### src/rtl/mem_port_arbiter.sv
`default_nettype none
// ============================================================================
// Module      : mem_port_arbiter
// Description : Shares one single-ported, variable-latency backing memory
//               between the CPU fetch port and data port. One transaction is
//               in flight at a time. Data accesses win arbitration, but after
//               STARVE_MAX consecutive data grants with fetch pending the
//               next grant is forced to fetch. Completion is reported with
//               one-cycle instReady / dataReady pulses.
//
// Optional    : `define INST_BUF_EN adds a one-entry fetch buffer
//               {valid, tag, word}. A repeat fetch of the buffered pc
//               completes in one cycle without a memory access. A store
//               to the same word invalidates the buffer.
//
// Ports       : clk, reset          - clock, async active-high reset
//               pc / inst / instReady
//                                   - fetch port (fetch always pending)
//               dataAddress, writeMemData, memRead, memWrite, memMode,
//               readMemData, dataReady
//                                   - data port (level requests)
//               mReq, mWe, mAddr, mWData, mMode, mAck, mRData
//                                   - backing-memory handshake
//               busErr              - sticky timeout flag
//
// Parameters  : AW, DW, MMD_W       - address / data / mode widths
//               STARVE_MAX          - data grants before fetch is forced
//               TIMEOUT             - BUSY cycles before abort (0 = off)
//               WORD_MODE           - memMode encoding used for fetches
//
// Revision    : 1.0 - initial release
// ============================================================================
module mem_port_arbiter #(
    parameter int                AW         = 32,
    parameter int                DW         = 32,
    parameter int                MMD_W      = 3,
    parameter int                STARVE_MAX = 4,
    parameter int                TIMEOUT    = 255,
    parameter logic [MMD_W-1:0]  WORD_MODE  = MMD_W'(2)
) (
    input  logic             clk,
    input  logic             reset,
    // fetch port
    input  logic [AW-1:0]    pc,
    output logic [DW-1:0]    inst,
    output logic             instReady,
    // data port
    input  logic [AW-1:0]    dataAddress,
    input  logic [DW-1:0]    writeMemData,
    input  logic             memRead,
    input  logic             memWrite,
    input  logic [MMD_W-1:0] memMode,
    output logic [DW-1:0]    readMemData,
    output logic             dataReady,
    // backing memory
    output logic             mReq,
    output logic             mWe,
    output logic [AW-1:0]    mAddr,
    output logic [DW-1:0]    mWData,
    output logic [MMD_W-1:0] mMode,
    input  logic             mAck,
    input  logic [DW-1:0]    mRData,
    // status
    output logic             busErr
);

    // ------------------------------------------------------------------------
    // Constants
    // ------------------------------------------------------------------------
    localparam int               c_SW         = (STARVE_MAX < 1) ? 1 : $clog2(STARVE_MAX + 1);
    localparam logic [c_SW-1:0]  c_STARVE_MAX = c_SW'(STARVE_MAX);
    localparam bit               c_TMO_EN     = (TIMEOUT != 0);
    // waitCnt starts at 0 on the first BUSY cycle, so the abort fires on the
    // TIMEOUT-th BUSY cycle when the count reads TIMEOUT-1.
    localparam logic [7:0]       c_TMO_LAST   = (TIMEOUT == 0) ? 8'd0 : 8'(TIMEOUT - 1);

    typedef enum logic [1:0] {
        S_IDLE   = 2'd0,
        S_BUSY_I = 2'd1,
        S_BUSY_D = 2'd2,
        S_DONE   = 2'd3
    } state_t;

    // ------------------------------------------------------------------------
    // Registers
    // ------------------------------------------------------------------------
    state_t            r_state;
    logic              r_mReq;
    logic              r_mWe;
    logic [AW-1:0]     r_mAddr;
    logic [DW-1:0]     r_mWData;
    logic [MMD_W-1:0]  r_mMode;
    logic [DW-1:0]     r_inst;
    logic              r_instReady;
    logic [DW-1:0]     r_readMemData;
    logic              r_dataReady;
    logic              r_busErr;
    logic [c_SW-1:0]   r_starve;
    logic [7:0]        r_wait;

    // ------------------------------------------------------------------------
    // Combinational helpers
    // ------------------------------------------------------------------------
    logic              w_data_req;
    logic              w_starved;
    logic              w_timeout;
    logic              w_pc_match;
    logic              w_buf_hit;
    logic [DW-1:0]     w_buf_word;

    assign w_data_req = memRead | memWrite;
    assign w_starved  = (r_starve == c_STARVE_MAX);
    assign w_timeout  = c_TMO_EN && (r_wait == c_TMO_LAST);
    // A fetch is stale when the CPU has moved pc (branch/flush) while the
    // access was in flight; its data must not be reported.
    assign w_pc_match = (pc == r_mAddr);

`ifdef INST_BUF_EN
    // ------------------------------------------------------------------------
    // One-entry fetch buffer
    // ------------------------------------------------------------------------
    logic              r_buf_valid;
    logic [AW-1:0]     r_buf_tag;
    logic [DW-1:0]     r_buf_word;

    always_ff @(posedge clk or posedge reset) begin
        if (reset) begin
            r_buf_valid <= 1'b0;
            r_buf_tag   <= '0;
            r_buf_word  <= '0;
        end else if ((r_state == S_BUSY_I) && mAck && w_pc_match) begin
            r_buf_valid <= 1'b1;
            r_buf_tag   <= r_mAddr;
            r_buf_word  <= mRData;
        end else if ((r_state == S_BUSY_D) && mAck && r_mWe &&
                     (r_mAddr[AW-1:2] == r_buf_tag[AW-1:2])) begin
            // Any store touching the buffered word (any byte lane) makes the
            // cached instruction untrustworthy.
            r_buf_valid <= 1'b0;
        end
    end

    assign w_buf_hit  = !w_data_req && r_buf_valid && (pc == r_buf_tag);
    assign w_buf_word = r_buf_word;
`else
    assign w_buf_hit  = 1'b0;
    assign w_buf_word = '0;
`endif

    // ------------------------------------------------------------------------
    // Arbitration / transaction FSM
    // ------------------------------------------------------------------------
    always_ff @(posedge clk or posedge reset) begin
        if (reset) begin
            r_state       <= S_IDLE;
            r_mReq        <= 1'b0;
            r_mWe         <= 1'b0;
            r_mAddr       <= '0;
            r_mWData      <= '0;
            r_mMode       <= '0;
            r_inst        <= '0;
            r_instReady   <= 1'b0;
            r_readMemData <= '0;
            r_dataReady   <= 1'b0;
            r_busErr      <= 1'b0;
            r_starve      <= '0;
            r_wait        <= '0;
        end else begin
            case (r_state)
                S_IDLE: begin
                    r_wait <= '0;
                    if (w_data_req && !w_starved) begin
                        // Data grant; a simultaneous read+write is a write.
                        r_state  <= S_BUSY_D;
                        r_mReq   <= 1'b1;
                        r_mWe    <= memWrite;
                        r_mAddr  <= dataAddress;
                        r_mWData <= writeMemData;
                        r_mMode  <= memMode;
                        // Cannot overflow: this branch is blocked once saturated.
                        r_starve <= r_starve + c_SW'(1);
                    end else if (w_buf_hit) begin
                        // Buffered fetch: no memory access, starve count kept.
                        r_state     <= S_DONE;
                        r_inst      <= w_buf_word;
                        r_instReady <= 1'b1;
                    end else begin
                        // Fetch grant (fetch is always pending).
                        r_state  <= S_BUSY_I;
                        r_mReq   <= 1'b1;
                        r_mWe    <= 1'b0;
                        r_mAddr  <= pc;
                        r_mMode  <= WORD_MODE;
                        r_starve <= '0;
                    end
                end

                S_BUSY_I, S_BUSY_D: begin
                    if (mAck) begin
                        r_mReq  <= 1'b0;
                        r_state <= S_DONE;
                        if (r_state == S_BUSY_I) begin
                            if (w_pc_match) begin
                                r_inst      <= mRData;
                                r_instReady <= 1'b1;
                            end
                        end else begin
                            // Completes even if the requester has dropped
                            // memRead/memWrite meanwhile.
                            r_readMemData <= mRData;
                            r_dataReady   <= 1'b1;
                        end
                    end else if (w_timeout) begin
                        // Abandon the access; the requester simply retries.
                        r_mReq   <= 1'b0;
                        r_busErr <= 1'b1;
                        r_state  <= S_DONE;
                    end else begin
                        r_wait <= r_wait + 8'd1;
                    end
                end

                S_DONE: begin
                    r_instReady <= 1'b0;
                    r_dataReady <= 1'b0;
                    r_state     <= S_IDLE;
                end

                default: begin
                    r_state <= S_IDLE;
                end
            endcase
        end
    end

    // ------------------------------------------------------------------------
    // Outputs (all registered)
    // ------------------------------------------------------------------------
    assign mReq        = r_mReq;
    assign mWe         = r_mWe;
    assign mAddr       = r_mAddr;
    assign mWData      = r_mWData;
    assign mMode       = r_mMode;
    assign inst        = r_inst;
    assign instReady   = r_instReady;
    assign readMemData = r_readMemData;
    assign dataReady   = r_dataReady;
    assign busErr      = r_busErr;

endmodule
`default_nettype wire

### config.mk
export PLATFORM = asap7
export DESIGN_NAME = mem_port_arbiter
export DESIGN_NICKNAME = d
export VERILOG_FILES = /design/src/rtl/mem_port_arbiter.sv
export SDC_FILE = /design/constraint.sdc
export NUM_CORES = 1
export LEC_CHECK = 0
export BUFFER_PORTS_ARGS = -buffer_cell BUFx2_ASAP7_75t_R
export CORE_ASPECT_RATIO = 1.4
export CORE_MARGIN = 2.5
export CORE_UTILIZATION = 53
export CORNER = TC
export CTS_CLUSTER_DIAMETER = 5
export DETAILED_ROUTE_END_ITERATION = 10
export PLACE_DENSITY = 0.8
export SLEW_MARGIN = 40
export SYNTH_ARGS = -nofsm -noshare
export SYNTH_HDL_FRONTEND = slang
export SYNTH_SLANG_ARGS = --single-unit
### constraint.sdc
# times in ps, capacitances in fF
create_clock -name clk -period 590 [get_ports clk]
set_clock_uncertainty 5 [all_clocks]
set_input_delay 88.5 -clock clk [delete_from_list [all_inputs] [get_ports clk]]
set_output_delay 88.5 -clock clk [all_outputs]
set_load 2 [all_outputs]
### asap7_excerpts/config.mk
# From asap7/config.mk (excerpt)
# A value set with ?= is a default, which the design's own settings replace.
export DONT_USE_CELLS          = *x1p*_ASAP7* *xp*_ASAP7*
export DONT_USE_CELLS          += SDF* ICG*
export IO_PLACER_H             ?= M4
export IO_PLACER_V             ?= M5
export MIN_ROUTING_LAYER       ?= M2
export MIN_CLK_ROUTING_LAYER   ?= M4
export MAX_ROUTING_LAYER       ?= M7
### asap7_excerpts/tech.lef
# From asap7/lef/asap7_tech_1x_201209.lef (excerpt)
LAYER M2
  TYPE ROUTING ;
  DIRECTION HORIZONTAL ;
  WIDTH 0.018 ;
  PITCH 0.045 0.036 ;
END M2
LAYER M3
  TYPE ROUTING ;
  DIRECTION VERTICAL ;
  PITCH 0.036 ;
  WIDTH 0.018 ;
END M3
LAYER M4
  TYPE ROUTING ;
  DIRECTION HORIZONTAL ;
  PITCH 0.048 ;
  WIDTH 0.024 ;
END M4
LAYER M5
  TYPE ROUTING ;
  DIRECTION VERTICAL ;
  PITCH 0.048 ;
  WIDTH 0.024 ;
END M5
LAYER M6
  TYPE ROUTING ;
  DIRECTION HORIZONTAL ;
  PITCH 0.064 ;
  WIDTH 0.032 ;
END M6
LAYER M7
  TYPE ROUTING ;
  DIRECTION VERTICAL ;
  PITCH 0.064 ;
  WIDTH 0.032 ;
  TYPE ROUTING ;
  DIRECTION VERTICAL ;
END M7
# From asap7/lef/asap7sc7p5t_28_R_1x_220121a.lef (excerpt)
SITE asap7sc7p5t
  CLASS CORE ;
  SIZE 0.054 BY 0.270 ;
END asap7sc7p5t
### asap7_excerpts/setRC.tcl
# From asap7/setRC.tcl (excerpt)
# Resistance in kohm and capacitance in fF, per um of wire. Final timing uses extracted values instead.
set_layer_rc -layer M2 -resistance 4.62311E-02 -capacitance 1.84542E-01
set_layer_rc -layer M3 -resistance 3.63251E-02 -capacitance 1.53955E-01
set_layer_rc -layer M4 -resistance 2.03083E-02 -capacitance 1.89434E-01
set_layer_rc -layer M5 -resistance 1.93005E-02 -capacitance 1.71593E-01
set_layer_rc -layer M6 -resistance 1.18619E-02 -capacitance 1.76146E-01
set_layer_rc -layer M7 -resistance 1.25311E-02 -capacitance 1.47030E-01
set_wire_rc -signal -resistance 3.23151E-02 -capacitance 1.73323E-01
set_wire_rc -clock -resistance 5.13971E-02 -capacitance 1.44549E-01
### asap7_excerpts/cells.lib
/* An excerpt, not the whole library; the values are those that the flow read. Cells: for some kinds
   of gate, the type with the most total area after synthesis (run 1). Some cells of the worst setup
   path after layout (run 1) are included. Some of that path's arcs have their delay table, with
   only the index points near the path's slews and loads. All files have the units and conditions of
   the first. Everything else is left out. */
/* asap7/lib/NLDM/asap7sc7p5t_INVBUF_RVT_TT_nldm_220122.lib.gz */
library (asap7sc7p5t_INVBUF_RVT_TT_nldm_211120) {
  delay_model : table_lookup;
  capacitive_load_unit (1,ff);
  leakage_power_unit : "1pW";
  time_unit : "1ps";
  voltage_unit : "1V";
  nom_temperature : 25;
  nom_voltage : 0.7;
  operating_conditions (PVT_0P7V_25C) {
    process : 1;
    temperature : 25;
    voltage : 0.7;
  }
  lu_table_template (delay_template_7x7_x1) {
    variable_1 : input_net_transition;
    variable_2 : total_output_net_capacitance;
  }
  cell (BUFx3_ASAP7_75t_R) {
    area : 0.08748;
    pin (Y) {
      direction : output;
      function : "A";
      timing () {
        related_pin : "A";
        timing_sense : positive_unate;
        timing_type : combinational;
        cell_rise (delay_template_7x7_x1) {
          index_1 ("80, 160");
          index_2 ("11.52, 23.04");
          values ( \
            "47.4627, 62.842", \
            "57.2867, 72.6131" \
          );
        }
      }
    }
    pin (A) {
      direction : input;
      capacitance : 0.62959;
    }
  }
  cell (INVx1_ASAP7_75t_R) {
    area : 0.04374;
    leakage_power () {
      value : 51.1588;
    }
    pin (Y) {
      direction : output;
      function : "!A";
    }
    pin (A) {
      direction : input;
      capacitance : 0.619928;
    }
  }
}
/* asap7/lib/NLDM/asap7sc7p5t_OA_RVT_TT_nldm_211120.lib.gz */
library (asap7sc7p5t_OA_RVT_TT_nldm_211120) {
  lu_table_template (delay_template_7x7_x1) {
    variable_1 : input_net_transition;
    variable_2 : total_output_net_capacitance;
  }
  cell (OA21x2_ASAP7_75t_R) {
    area : 0.10206;
    leakage_power () {
      value : 177.822;
    }
    pin (Y) {
      direction : output;
      function : "(A1 * B) + (A2 * B)";
      timing () {
        related_pin : "A2";
        timing_sense : positive_unate;
        timing_type : combinational;
        cell_rise (delay_template_7x7_x1) {
          index_1 ("20, 40, 80");
          index_2 ("1.44, 2.88");
          values ( \
            "25.0815, 28.7889", \
            "30.4579, 34.2161", \
            "37.5219, 41.3087" \
          );
        }
      }
    }
    pin (A1) {
      direction : input;
      capacitance : 0.554684;
    }
    pin (A2) {
      direction : input;
      capacitance : 0.584891;
    }
    pin (B) {
      direction : input;
      capacitance : 0.572654;
    }
  }
}
/* asap7/lib/NLDM/asap7sc7p5t_SEQ_RVT_TT_nldm_220123.lib */
library (asap7sc7p5t_SEQ_RVT_TT_nldm_220123) {
  lu_table_template (delay_template_7x7) {
    variable_1 : input_net_transition;
    variable_2 : total_output_net_capacitance;
  }
  cell (DFFASRHQNx1_ASAP7_75t_R) {
    area : 0.37908;
    leakage_power () {
      value : 288.555;
    }
    pin (QN) {
      direction : output;
      function : "IQN";
      timing () {
        related_pin : "CLK";
        timing_sense : non_unate;
        timing_type : rising_edge;
        cell_fall (delay_template_7x7) {
          index_1 ("10, 20");
          index_2 ("1.44, 2.88, 5.76");
          values ( \
            "59.8579, 68.9454, 82.3745", \
            "63.2169, 72.3062, 85.7377" \
          );
        }
      }
    }
    pin (CLK) {
      direction : input;
      capacitance : 0.462899;
    }
    pin (D) {
      direction : input;
      capacitance : 0.561679;
    }
    pin (RESETN) {
      direction : input;
      capacitance : 0.73979;
    }
    pin (SETN) {
      direction : input;
      capacitance : 1.07945;
    }
    ff (IQN,IQNN) {
      clear : "!SETN";
      clocked_on : "CLK";
      next_state : "!D";
      preset : "!RESETN";
    }
  }
}
/* asap7/lib/NLDM/asap7sc7p5t_SIMPLE_RVT_TT_nldm_211120.lib.gz */
library (asap7sc7p5t_SIMPLE_RVT_TT_nldm_211120) {
  lu_table_template (delay_template_7x7_x1) {
    variable_1 : input_net_transition;
    variable_2 : total_output_net_capacitance;
  }
  cell (AND2x2_ASAP7_75t_R) {
    area : 0.08748;
    leakage_power () {
      value : 149.786;
    }
    pin (Y) {
      direction : output;
      function : "(A * B)";
      timing () {
        related_pin : "A";
        timing_sense : positive_unate;
        timing_type : combinational;
        cell_fall (delay_template_7x7_x1) {
          index_1 ("20, 40, 80");
          index_2 ("1.44, 2.88");
          values ( \
            "25.4196, 28.5315", \
            "32.0602, 35.2617", \
            "42.0096, 45.4473" \
          );
        }
      }
    }
    pin (A) {
      direction : input;
      capacitance : 0.483326;
    }
    pin (B) {
      direction : input;
      capacitance : 0.526322;
    }
  }
  cell (NOR3x1_ASAP7_75t_R) {
    area : 0.16038;
    pin (Y) {
      direction : output;
      function : "(!A * !B * !C)";
      timing () {
        related_pin : "C";
        timing_sense : negative_unate;
        timing_type : combinational;
        cell_rise (delay_template_7x7_x1) {
          index_1 ("20, 40");
          index_2 ("1.44, 2.88, 5.76");
          values ( \
            "18.8082, 24.5645, 35.9626", \
            "22.2497, 28.55, 40.202" \
          );
        }
      }
    }
    pin (A) {
      direction : input;
      capacitance : 1.31584;
    }
    pin (B) {
      direction : input;
      capacitance : 1.27821;
    }
    pin (C) {
      direction : input;
      capacitance : 1.2352;
    }
  }
  cell (OR5x1_ASAP7_75t_R) {
    area : 0.11664;
    leakage_power () {
      value : 76.8221;
    }
    pin (Y) {
      direction : output;
      function : "(A) + (B) + (C) + (D) + (E)";
      timing () {
        related_pin : "E";
        timing_sense : positive_unate;
        timing_type : combinational;
        cell_fall (delay_template_7x7_x1) {
          index_1 ("5, 10, 20");
          index_2 ("1.44, 2.88, 5.76");
          values ( \
            "49.9858, 57.2298, 69.0952", \
            "51.051, 58.3369, 70.1981", \
            "52.9409, 60.2208, 72.0801" \
          );
        }
      }
    }
    pin (A) {
      direction : input;
      capacitance : 0.516661;
    }
    pin (B) {
      direction : input;
      capacitance : 0.469667;
    }
    pin (C) {
      direction : input;
      capacitance : 0.468006;
    }
    pin (D) {
      direction : input;
      capacitance : 0.468636;
    }
    pin (E) {
      direction : input;
      capacitance : 0.505944;
    }
  }
}
# Cells and area after synthesis (run 1), for the excerpt's cell types
# lib_cell n area_um2
set synth_cell_usage {}
lappend synth_cell_usage {DFFASRHQNx1 149 56.483}
lappend synth_cell_usage {OA21x2 133 13.574}
lappend synth_cell_usage {AND2x2 82 7.173}
lappend synth_cell_usage {INVx1 146 6.386}
lappend synth_cell_usage {OR5x1 37 4.316}
lappend synth_cell_usage {NOR3x1 4 0.642}
lappend synth_cell_usage {BUFx3 6 0.525}
lappend synth_cell_usage {{other types (21)} 254 24.786}
lappend synth_cell_usage {total 811 113.884}

# Cell delays on the worst setup path of the routed design (run 1)
# Loads are pin plus wire capacitance. Wire resistance can move a delay away from a plain table lookup.
dict set report layout_path_start {
  path_type {register to register}
  launch_clock_arrival_ps 83.6
}
# lib_cell pins edges wire_delay_in_ps in_slew_ps fanout load_cap_fF arc_delay_ps t_out_ps
set layout_path_arcs {}
lappend layout_path_arcs {DFFASRHQNx1 CLK->QN rise->fall 0.0 15.2 4 3.50 73.5 157.1}
lappend layout_path_arcs {AND2x2 A->Y fall->fall 0.3 43.1 2 1.33 32.5 189.9}
lappend layout_path_arcs {OR5x1 E->Y fall->fall 0.2 10.5 1 1.48 51.3 241.4}
lappend layout_path_arcs {NOR3x1 C->Y fall->rise 0.2 22.1 2 1.54 19.5 261.1}
lappend layout_path_arcs {AND5x1 E->Y rise->rise 0.2 22.5 16 12.89 89.6 350.9}
lappend layout_path_arcs {BUFx3 A->Y rise->rise 2.3 128.9 17 13.62 54.0 407.1}
lappend layout_path_arcs {OA21x2 A2->Y rise->rise 5.7 51.8 1 0.74 30.7 443.6}
dict set report layout_path_end {
  arrival_time_ps 443.6
  required_ps 649.7
  slack_ps 206.0
}

==> reports/qor.csv, run 1 <==
metric;value;unit
Synth Warn #;1;
xor and xnor area share after synthesis;3.52;%
Final Max Slew Viols;0;
Antenna Nets Post-Route;0;
Leak Pwr;111;nW
pwr dens;10400;nW/um2
Synth cell types;28;
I/O pin count;272;
Worst IR Drop VDD;4.54;mV
Vias/cell;6.66;
Initial Utilization;54.4;%
fmax;2600;MHz
die height;22.3;um
CP Cell Sequence;AND2x2 -> OR5x1 -> NOR3x1 -> AND5x1 -> BUFx3 -> OA21x2;
Max clock buf depth;2;
most frequent cells in the layout;BUFx2, DFFASRHQNx1, TIEHIx1, INVx1, OA21x2;
final setup fails;0;
Port Buf Inserts;271;
Simple-Gate Fraction of Synth Area;20.0;%
register area;56.5;um2
M3 Routed Length;1410;um
initial DRC count;231;
M4 wire len;630;um
post-synthesis sequential area ratio;49.6;%
RSZ-0062 raised after global routing;false;
share of cells above drive strength 1;46.8;%
compound-gate portion of the synthesized area;18.0;%
Root Buffer;BUFx4;
Post-Place Cell Area;144;um2
Async SR Flop Fraction;100;%
wl on M2;1010;um
Arrival @ worst endpoint;444;ps
Clk Latency, worst-skew pair;85;ps
largest net degree at the start of global routing;59;
ys flop type;DFFASRHQNx1;
Slowest Stage Delay on Critical Path;90;ps
final global-route overflow total;0;
TritonCTS clock tree;done;
Total GRT Usage;9.94;%
PnR worst setup slack;206;ps
post-place setup slack;179;ps
nets;1362;
hold_ws;9.51;ps
Worst Setup End Kind;flip-flop;
Max-Cap Viols;0;
first-pass GRT wire length;4840;um
status;completed;
# fillers;1161;
drt pass-1 iters;4;
Slew headroom;51.9;%
Inserted Diodes;0;
number of global-route vias before repair;8424;
hpwl dp;2600;um
measured slew at the worst slew-check pin;154;ps
Die X;17.4;um
most common cell after layout, fill and taps aside;BUFx2;
Avg Inst Size Synth;0.140;um2
final setup TNS;0;ps
Post-CTS Setup Inserts;0;
# rows;63;
Buf+Inv Stages, Crit Path;1;
die area;389;um2
Yosys reg bits;149;
H-tree Lvls;4;
Final Cycle Share;65.1;%
# clock sinks;149;
Adder-Cell Fraction of Synth Area;0;%
total CTS buffers;17;
Cell Area, Synth;114;um2
P&R area growth vs syn;31.3;%
gate count after technology mapping;811;
CP delay by family, top;simple AND/OR/NAND/NOR gates;
Multi-input gate area;47.3;um2
Hold Vio Cnt, Final;0;
Worst Path Required;650;ps
post-route cell area;149;um2
Min-Delay Path Class;input port to asynchronous set/reset pin;
kind of critical path;flip-flop to flip-flop;
Crit Path Max Fanout;17;
DR WL/cell;2.38;um
residual DRC count;0;
# hold bufs at CTS;0;
Critical Path Start Type;flip-flop;
clock-pin slew on the worst setup and hold paths;16;ps
slowest cell on the critical path;AND5x1;
CTS resizes;0;
minimum clock period;384;ps
DR vias;9086;
Routability Congestion;0.593;
largest family of logic cells by synthesized area;simple AND/OR/NAND/NOR gates;
Core ar.;209;um2
drt total wl;3250;um
## layer usage
layer	share of wire, %	GRT usage (%)	vias to the layer above
M1	-	-	3346
M2	31	19.1	4829
M3	43	17.9	767
M4	19	8.24	140
M5	6.2	4.26	4
M6	0.092	0	0
M7	0	0	-
## synth_stat cells, drive strengths merged, types with 5 or more instances
cell type    n  area (um2)
OR5         37        4.32
INV        146        6.39
OR4         17        1.74
XNOR2       23        3.69
DFFASRHQN  149        56.5
NOR2        19        1.66
OR3         38        3.32
OA211        5       0.583
AND2        82        7.17
NAND2       36        3.15
OA21       133        13.6
BUF         49        3.66
AO21        43        3.76
AO22         6       0.787
## flip-flops by register name (all words and copies together), names as in the netlist
| name | flops |
|---|---|
| mWe | 1 |
| mMode | 3 |
| r_starve | 3 |
| mAddr | 32 |
| inst | 32 |
| r_wait | 8 |
| instReady | 1 |
| r_state | 2 |
| busErr | 1 |
| dataReady | 1 |
| mReq | 1 |
| mWData | 32 |
| readMemData | 32 |
## through the flow
stage	power [mW]	instances	util [%]
3_5_place_dp	1.28	1333	68.8
4_1_cts	1.57	1364	71.4
2_1_floorplan	1.07	959	-
5_1_grt	1.62	1364	71.4
6_report	1.56	1364	71.4
3_3_place_gp	1.25	1314	67.3
## area by class of cell
class                   instances  area share (%)
clock inverters                 8           0.478
flip-flops and latches        149            37.8
repair buffers                297            15.9
well taps                     126            2.46
clock buffers                  23            3.07
tie cells                     149            4.36
inverters                     146            4.30
multi-input cells             466            31.7
## path summary, 6_finish.rpt
kind	startpoint	endpoint	slack, ps	cells past startpoint
worst max-delay path	mAddr[29]	inst[4]	206	6
worst min-delay path	reset	mAddr[6]	10	2
worst max register to register	mAddr[29]	inst[4]	206	6
worst min register to register	busErr	busErr	51	1
max in group asynchronous	reset	inst[25]	434	4
min in group clk	writeMemData[19]	mWData[19]	20	2
## cells by family (layout without fill, tap and decap cells)
kind of cell    Yosys count  count (layout)
flops                   149             149
simple gates            241             241
buf+inv                 195             474
compound gates          200             200
xor+xnor                 25              25
other cells               1             149
## worst reg2reg max path: stages (launching register included)
cell and delay (ps):
DFFASRHQNx1 73, AND2x2 33, OR5x1 51, NOR3x1 20
AND5x1 90, BUFx3 56, OA21x2 36
## power by group
group          internal [mW]  switching, mW
clock                  0.167          0.121
combinational          0.391          0.365
sequential             0.436         0.0809
total                  0.994          0.567
Note: power is estimated with default switching activity, not from simulation.
==> inputs of run 2 (changes only) <==
clock period = 370 ps   (was 590 ps; I/O delays follow)
==> run 2 against run 1 <==
Effect of this change: first-iteration DRC count rose by 49%; core utilization up 1.5 points; critical path depth unchanged; largest power group unchanged; critical endpoint is now inst[0]; die area unchanged; clock-buffer cell count increased by 2; critical path type unchanged.
==> reports/qor.csv, run 2 (same netlist as run 1, synthesis figures left out) <==
metric;value;unit;change
hpwl dp;2540;um;-2.1%
Die X;17.4;um;unchanged
DR WL/cell;2.33;um;-2.4%
Slew headroom;57.4;%;+5.5 points
die area;389;um2;unchanged
Final Max Slew Viols;0;;unchanged
DR vias;9507;;+4.6%
Core ar.;209;um2;unchanged
number of global-route vias before repair;8519;;+1.1%
CP Cell Sequence;AO22x1 -> OR5x1 -> OR4x1 -> BUFx3 -> OR5x1 -> OA21x2;;
Max clock buf depth;2;;unchanged
final setup fails;0;;unchanged
Root Buffer;BUFx4;;
most common cell after layout, fill and taps aside;BUFx2;;
CP delay by family, top;simple AND/OR/NAND/NOR gates;;
nets;1431;;+5.1%
final setup TNS;0;ps;unchanged
final global-route overflow total;0;;unchanged
Arrival @ worst endpoint;403;ps;-40 ps
# rows;63;;unchanged
minimum clock period;332;ps;-52.3 ps
drt pass-1 iters;4;;unchanged
kind of critical path;flip-flop to flip-flop;;
TritonCTS clock tree;done;;
# clock sinks;149;;unchanged
I/O pin count;272;;unchanged
H-tree Lvls;4;;unchanged
share of cells above drive strength 1;49.6;%;+2.8 points
Crit Path Max Fanout;32;;+15
Port Buf Inserts;271;;unchanged
Worst IR Drop VDD;6.01;mV;+33%
Max-Cap Viols;0;;unchanged
P&R area growth vs syn;34.0;%;
hold_ws;1.72;ps;-7.80 ps
pwr dens;16100;nW/um2;+54%
measured slew at the worst slew-check pin;136;ps;-17.6 ps
Min-Delay Path Class;input port to asynchronous set/reset pin;;
status;completed;;
residual DRC count;0;;unchanged
Buf+Inv Stages, Crit Path;1;;unchanged
Inserted Diodes;0;;unchanged
Total GRT Usage;10.1;%;+0.15 points
Vias/cell;6.63;;-0.47%
slowest cell on the critical path;DFFASRHQNx1;;
most frequent cells in the layout;BUFx2, DFFASRHQNx1, TIEHIx1, INVx1, OA21x2;;
Post-CTS Setup Inserts;0;;unchanged
initial DRC count;345;;+49%
first-pass GRT wire length;4910;um;+1.5%
Hold Vio Cnt, Final;0;;unchanged
clock-pin slew on the worst setup and hold paths;15;ps;about the same
Final Cycle Share;89.7;%;+25 points
Clk Latency, worst-skew pair;86;ps;about the same
total CTS buffers;17;;unchanged
drt total wl;3340;um;+2.6%
Critical Path Start Type;flip-flop;;
Crit. Startpoint;mAddr[27];;
fmax;3010;MHz;+16%
Slowest Stage Delay on Critical Path;76;ps;-13 ps
die height;22.3;um;unchanged
Initial Utilization;54.4;%;unchanged
Worst Path Required;441;ps;-208 ps
Routability Congestion;0.593;;about the same
RSZ-0062 raised after global routing;false;;
largest net degree at the start of global routing;65;;+10%
Worst Setup End Kind;flip-flop;;
worst r2r src;mAddr[27];;
Leak Pwr;111;nW;-0.18%
Antenna Nets Post-Route;0;;unchanged
most used cell, CP;OR5x1;;
## run 2: timing repair
| action | CTS | global route |
|---|---|---|
| hold buffers | 68 | 6 |
| hold endpoints to repair | 105 | 6 |
| resized for setup | 0 | 0 |
| endpoints found under the setup margin | 0 | 0 |
## run 2: metrics by stage
step                cells  utilization (%)  setup slack (ps)  area, um2  total power, mW
finish               1434             72.9              38.3        153             2.45
global route         1434             72.9              31.6        153             2.54
CTS                  1428             72.7              42.7        152             2.46
detailed placement   1328             67.9              45.0        142             2.02
global placement     1328             67.9              45.7        142             2.01
floorplan             959                -              63.8        120             1.70
## run 2: routing by layer
layer	global-route usage, %	up-vias	part of all wire [%]	routed length, um
M1	-	3485	-	-
M7	0	-	0	0
M4	7.25	151	18	613
M5	4.15	2	5.8	195
M2	19.7	5007	30	1010
M6	0	0	0	0
M3	18.8	862	45	1520
## run 2: cell type report
type                            instances  area, um2
Tie cell                              149       6.52
Timing Repair Buffer                  366       27.3
Inverter                              146       6.43
Clock inverter                          7      0.539
Clock buffer                           25       4.39
Multi-Input combinational cell        466       47.3
Fill cell                            1056       56.8
Tap cell                              126       3.67
Sequential cell                       149       56.5
## run 2: worst paths after layout
path                             end  slack (ps)  cells after the start
min reg2reg                   busErr          50                      1
max                          inst[0]          38                      6
max in group asynchronous  mWData[1]         247                      4
max reg2reg                  inst[0]          38                      6
min                         mAddr[8]           2                      3
min in group clk           mWData[7]           4                      3
## run 2: report_power, final
part	internal, mW	switching, mW	leakage [nW]
Combinational	0.617	0.587	78.4
Clock	0.245	0.181	6.92
Sequential	0.695	0.128	26.0
Total	1.56	0.897	111
## run 2: worst reg2reg max path, stage by stage (launching register included)
cell and delay (ps):
DFFASRHQNx1 76, AO22x1 36, OR5x1 46, OR4x1 38, BUFx3 39, OR5x1 63, OA21x2 20
==> inputs of run 3 (changes only) <==
CORE_MARGIN = 2   (was 2.5)
CORE_UTILIZATION = 48   (was 53)
PLACE_DENSITY = 0.77   (was 0.8)
clock period = 300 ps   (was 370 ps; I/O delays follow)
==> run 3 against run 2 <==
Effect of this change: the run now ends with setup timing unresolved; die area is 2.6% lower; worst hold slack gained 5.7 ps; combinational power grew 31%; critical path type unchanged; largest cell class unchanged; largest power group unchanged.
==> reports/qor.csv, run 3 (same netlist as run 1, synthesis figures left out) <==
metric;value;unit;change
status;finished, violations left;;
failing checks;setup timing;;
Initial Utilization;49.3;%;-5.1 points
Final Cycle Share;105;%;+15 points
H-tree Lvls;4;;unchanged
Routability Congestion;0.582;;-1.8%
Root Buffer;BUFx4;;
share of cells above drive strength 1;52.6;%;+3.0 points
M3 usage;20.9;%;+2.1 points
first-pass GRT wire length;5060;um;+3.0%
die height;22.2;um;-0.53%
worst hold endpoint;mWe;;
Min-Delay Path Class;input port to flip-flop;;
M3 Routed Length;1570;um;+3.4%
M4 Track Usage GR;5.30;%;-1.9 points
M2 Usage GRT;21.7;%;+2.0 points
RSZ-0062 raised after global routing;true;;
Clk Latency, worst-skew pair;85;ps;about the same
I/O pin count;272;;unchanged
Reg2Reg Setup Slack;-15;ps;-53 ps
most frequent cells in the layout;BUFx2, DFFASRHQNx1, TIEHIx1, INVx1, OA21x2;;
Crit Path Max Fanout;32;;unchanged
minimum clock period;315;ps;-16.7 ps
nets;1515;;+5.9%
Arrival @ worst endpoint;387;ps;-17 ps
Port Buf Inserts;271;;unchanged
Hold Path Cell Cnt;3;;
Inserted Diodes;0;;unchanged
Worst IR Drop VDD;5.10;mV;-15%
wl on M2;1040;um;+2.7%
worst flop-to-flop path endpoint;inst[25];;
clock-pin slew on the worst setup and hold paths;19;ps;+4 ps
Total GRT Usage;10.7;%;+0.56 points
initial DRC count;196;;-43%
Max-Cap Viols;0;;unchanged
Hold Vio Cnt, Final;0;;unchanged
die area;378;um2;-2.6%
R2R depth;6;;unchanged
hpwl dp;2520;um;-1.1%
post-place setup slack;-2.74;ps;-47.8 ps
Core ar.;231;um2;+10%
number of global-route vias before repair;9101;;+6.8%
Worst Path Required;372;ps;-70 ps
M4 wire len;507;um;-17%
Vias/cell;6.47;;-2.4%
TritonCTS clock tree;done;;
largest net degree at the start of global routing;49;;-25%
DR vias;9857;;+3.7%
Final Max Slew Viols;0;;unchanged
layer carrying the most global-route usage;M2;;
final global-route overflow total;0;;unchanged
drt total wl;3350;um;+0.24%
Critical Path Start Type;flip-flop;;
# rows;66;;+4.8%
Max clock buf depth;2;;unchanged
Worst Setup End Kind;flip-flop;;
HP Start;memWrite;;
DR WL/cell;2.20;um;-5.6%
drt pass-1 iters;4;;unchanged
Die X;17.0;um;-2.1%
pwr dens;19400;nW/um2;+20%
Slew headroom;64.7;%;+7.3 points
CTS resizes;0;;unchanged
# clock sinks;149;;unchanged
residual DRC count;0;;unchanged
Leak Pwr;119;nW;+7.1%
worst r2r src;mAddr[31];;
PnR worst setup slack;-15.0;ps;-53.3 ps
Antenna Nets Post-Route;0;;unchanged
P&R area growth vs syn;40.1;%;
Final Core Density;69.1;%;-3.8 points
total CTS buffers;17;;unchanged
most common cell after layout, fill and taps aside;BUFx2;;
Post-CTS Setup Inserts;0;;unchanged
fmax;3170;MHz;+5.3%
final setup fails;32;;+32
kind of critical path;flip-flop to flip-flop;;
measured slew at the worst slew-check pin;113;ps;-23.3 ps
[run 3: worst max path at each step]
stage          startpoint  endpoint  slack [ps]  depth (start not counted)
6_report        mAddr[31]  inst[25]         -15                          6
5_1_grt         mAddr[31]  inst[25]         -16                          6
2_1_floorplan   mAddr[27]   inst[0]          -2                          6
4_1_cts         mAddr[31]  inst[19]          -7                          6
3_3_place_gp    mAddr[31]  inst[22]          -2                          6
3_5_place_dp    mAddr[31]  inst[25]          -3                          6
[run 3: metrics by stage]
stage	setup TNS (ps)	hold slack, ps	cell area (um2)	power (mW)	instances
6_report	-353	7.40	160	3.09	1523
5_1_grt	-417	2.67	160	3.20	1523
4_1_cts	-162	0.911	159	3.09	1520
3_5_place_dp	-36.8	50.6	145	2.54	1354
3_3_place_gp	-22.2	50.1	145	2.53	1354
2_1_floorplan	-67.1	48.6	120	2.10	959
[run 3: per-layer routing]
layer / vias to the layer above / part of all wire [%]
M1: 3652 / -
M2: 5127 / 31
M3: 910 / 47
M4: 168 / 15
M5: 0 / 6.8
M6: 0 / 0
M7: - / 0
[run 3: repair_timing]
item | 4_1_cts | 5_1_grt
pin swaps | 0 | 0
hold endpoints to repair | 104 | 3
hold buffers | 135 | 3
endpoints found under the setup margin | 32 | 32
[run 3: worst max-delay path, stage by stage, from the launching register on]
cell         delay [ps]
DFFASRHQNx1          62
XNOR2x2              41
OR4x1                38
OR5x1                52
BUFx6f               28
OR5x1                49
OA21x2               19
[run 3: cell type report]
cell class | count | area (um2)
inverters | 146 | 6.43
fillers | 1140 | 71.4
tie cells | 149 | 6.52
well taps | 132 | 3.85
flip-flops and latches | 149 | 56.5
clock buffers | 21 | 3.92
multi-input cells | 466 | 47.3
repair buffers | 450 | 34.1
clock inverters | 10 | 0.889
[run 3: power by group]
| part | internal [mW] | switching, mW | total, mW |
|---|---|---|---|
| sequential | 0.856 | 0.136 | 0.992 |
| combinational | 0.811 | 0.761 | 1.57 |
| clock | 0.283 | 0.242 | 0.525 |
| total | 1.95 | 1.14 | 3.09 |
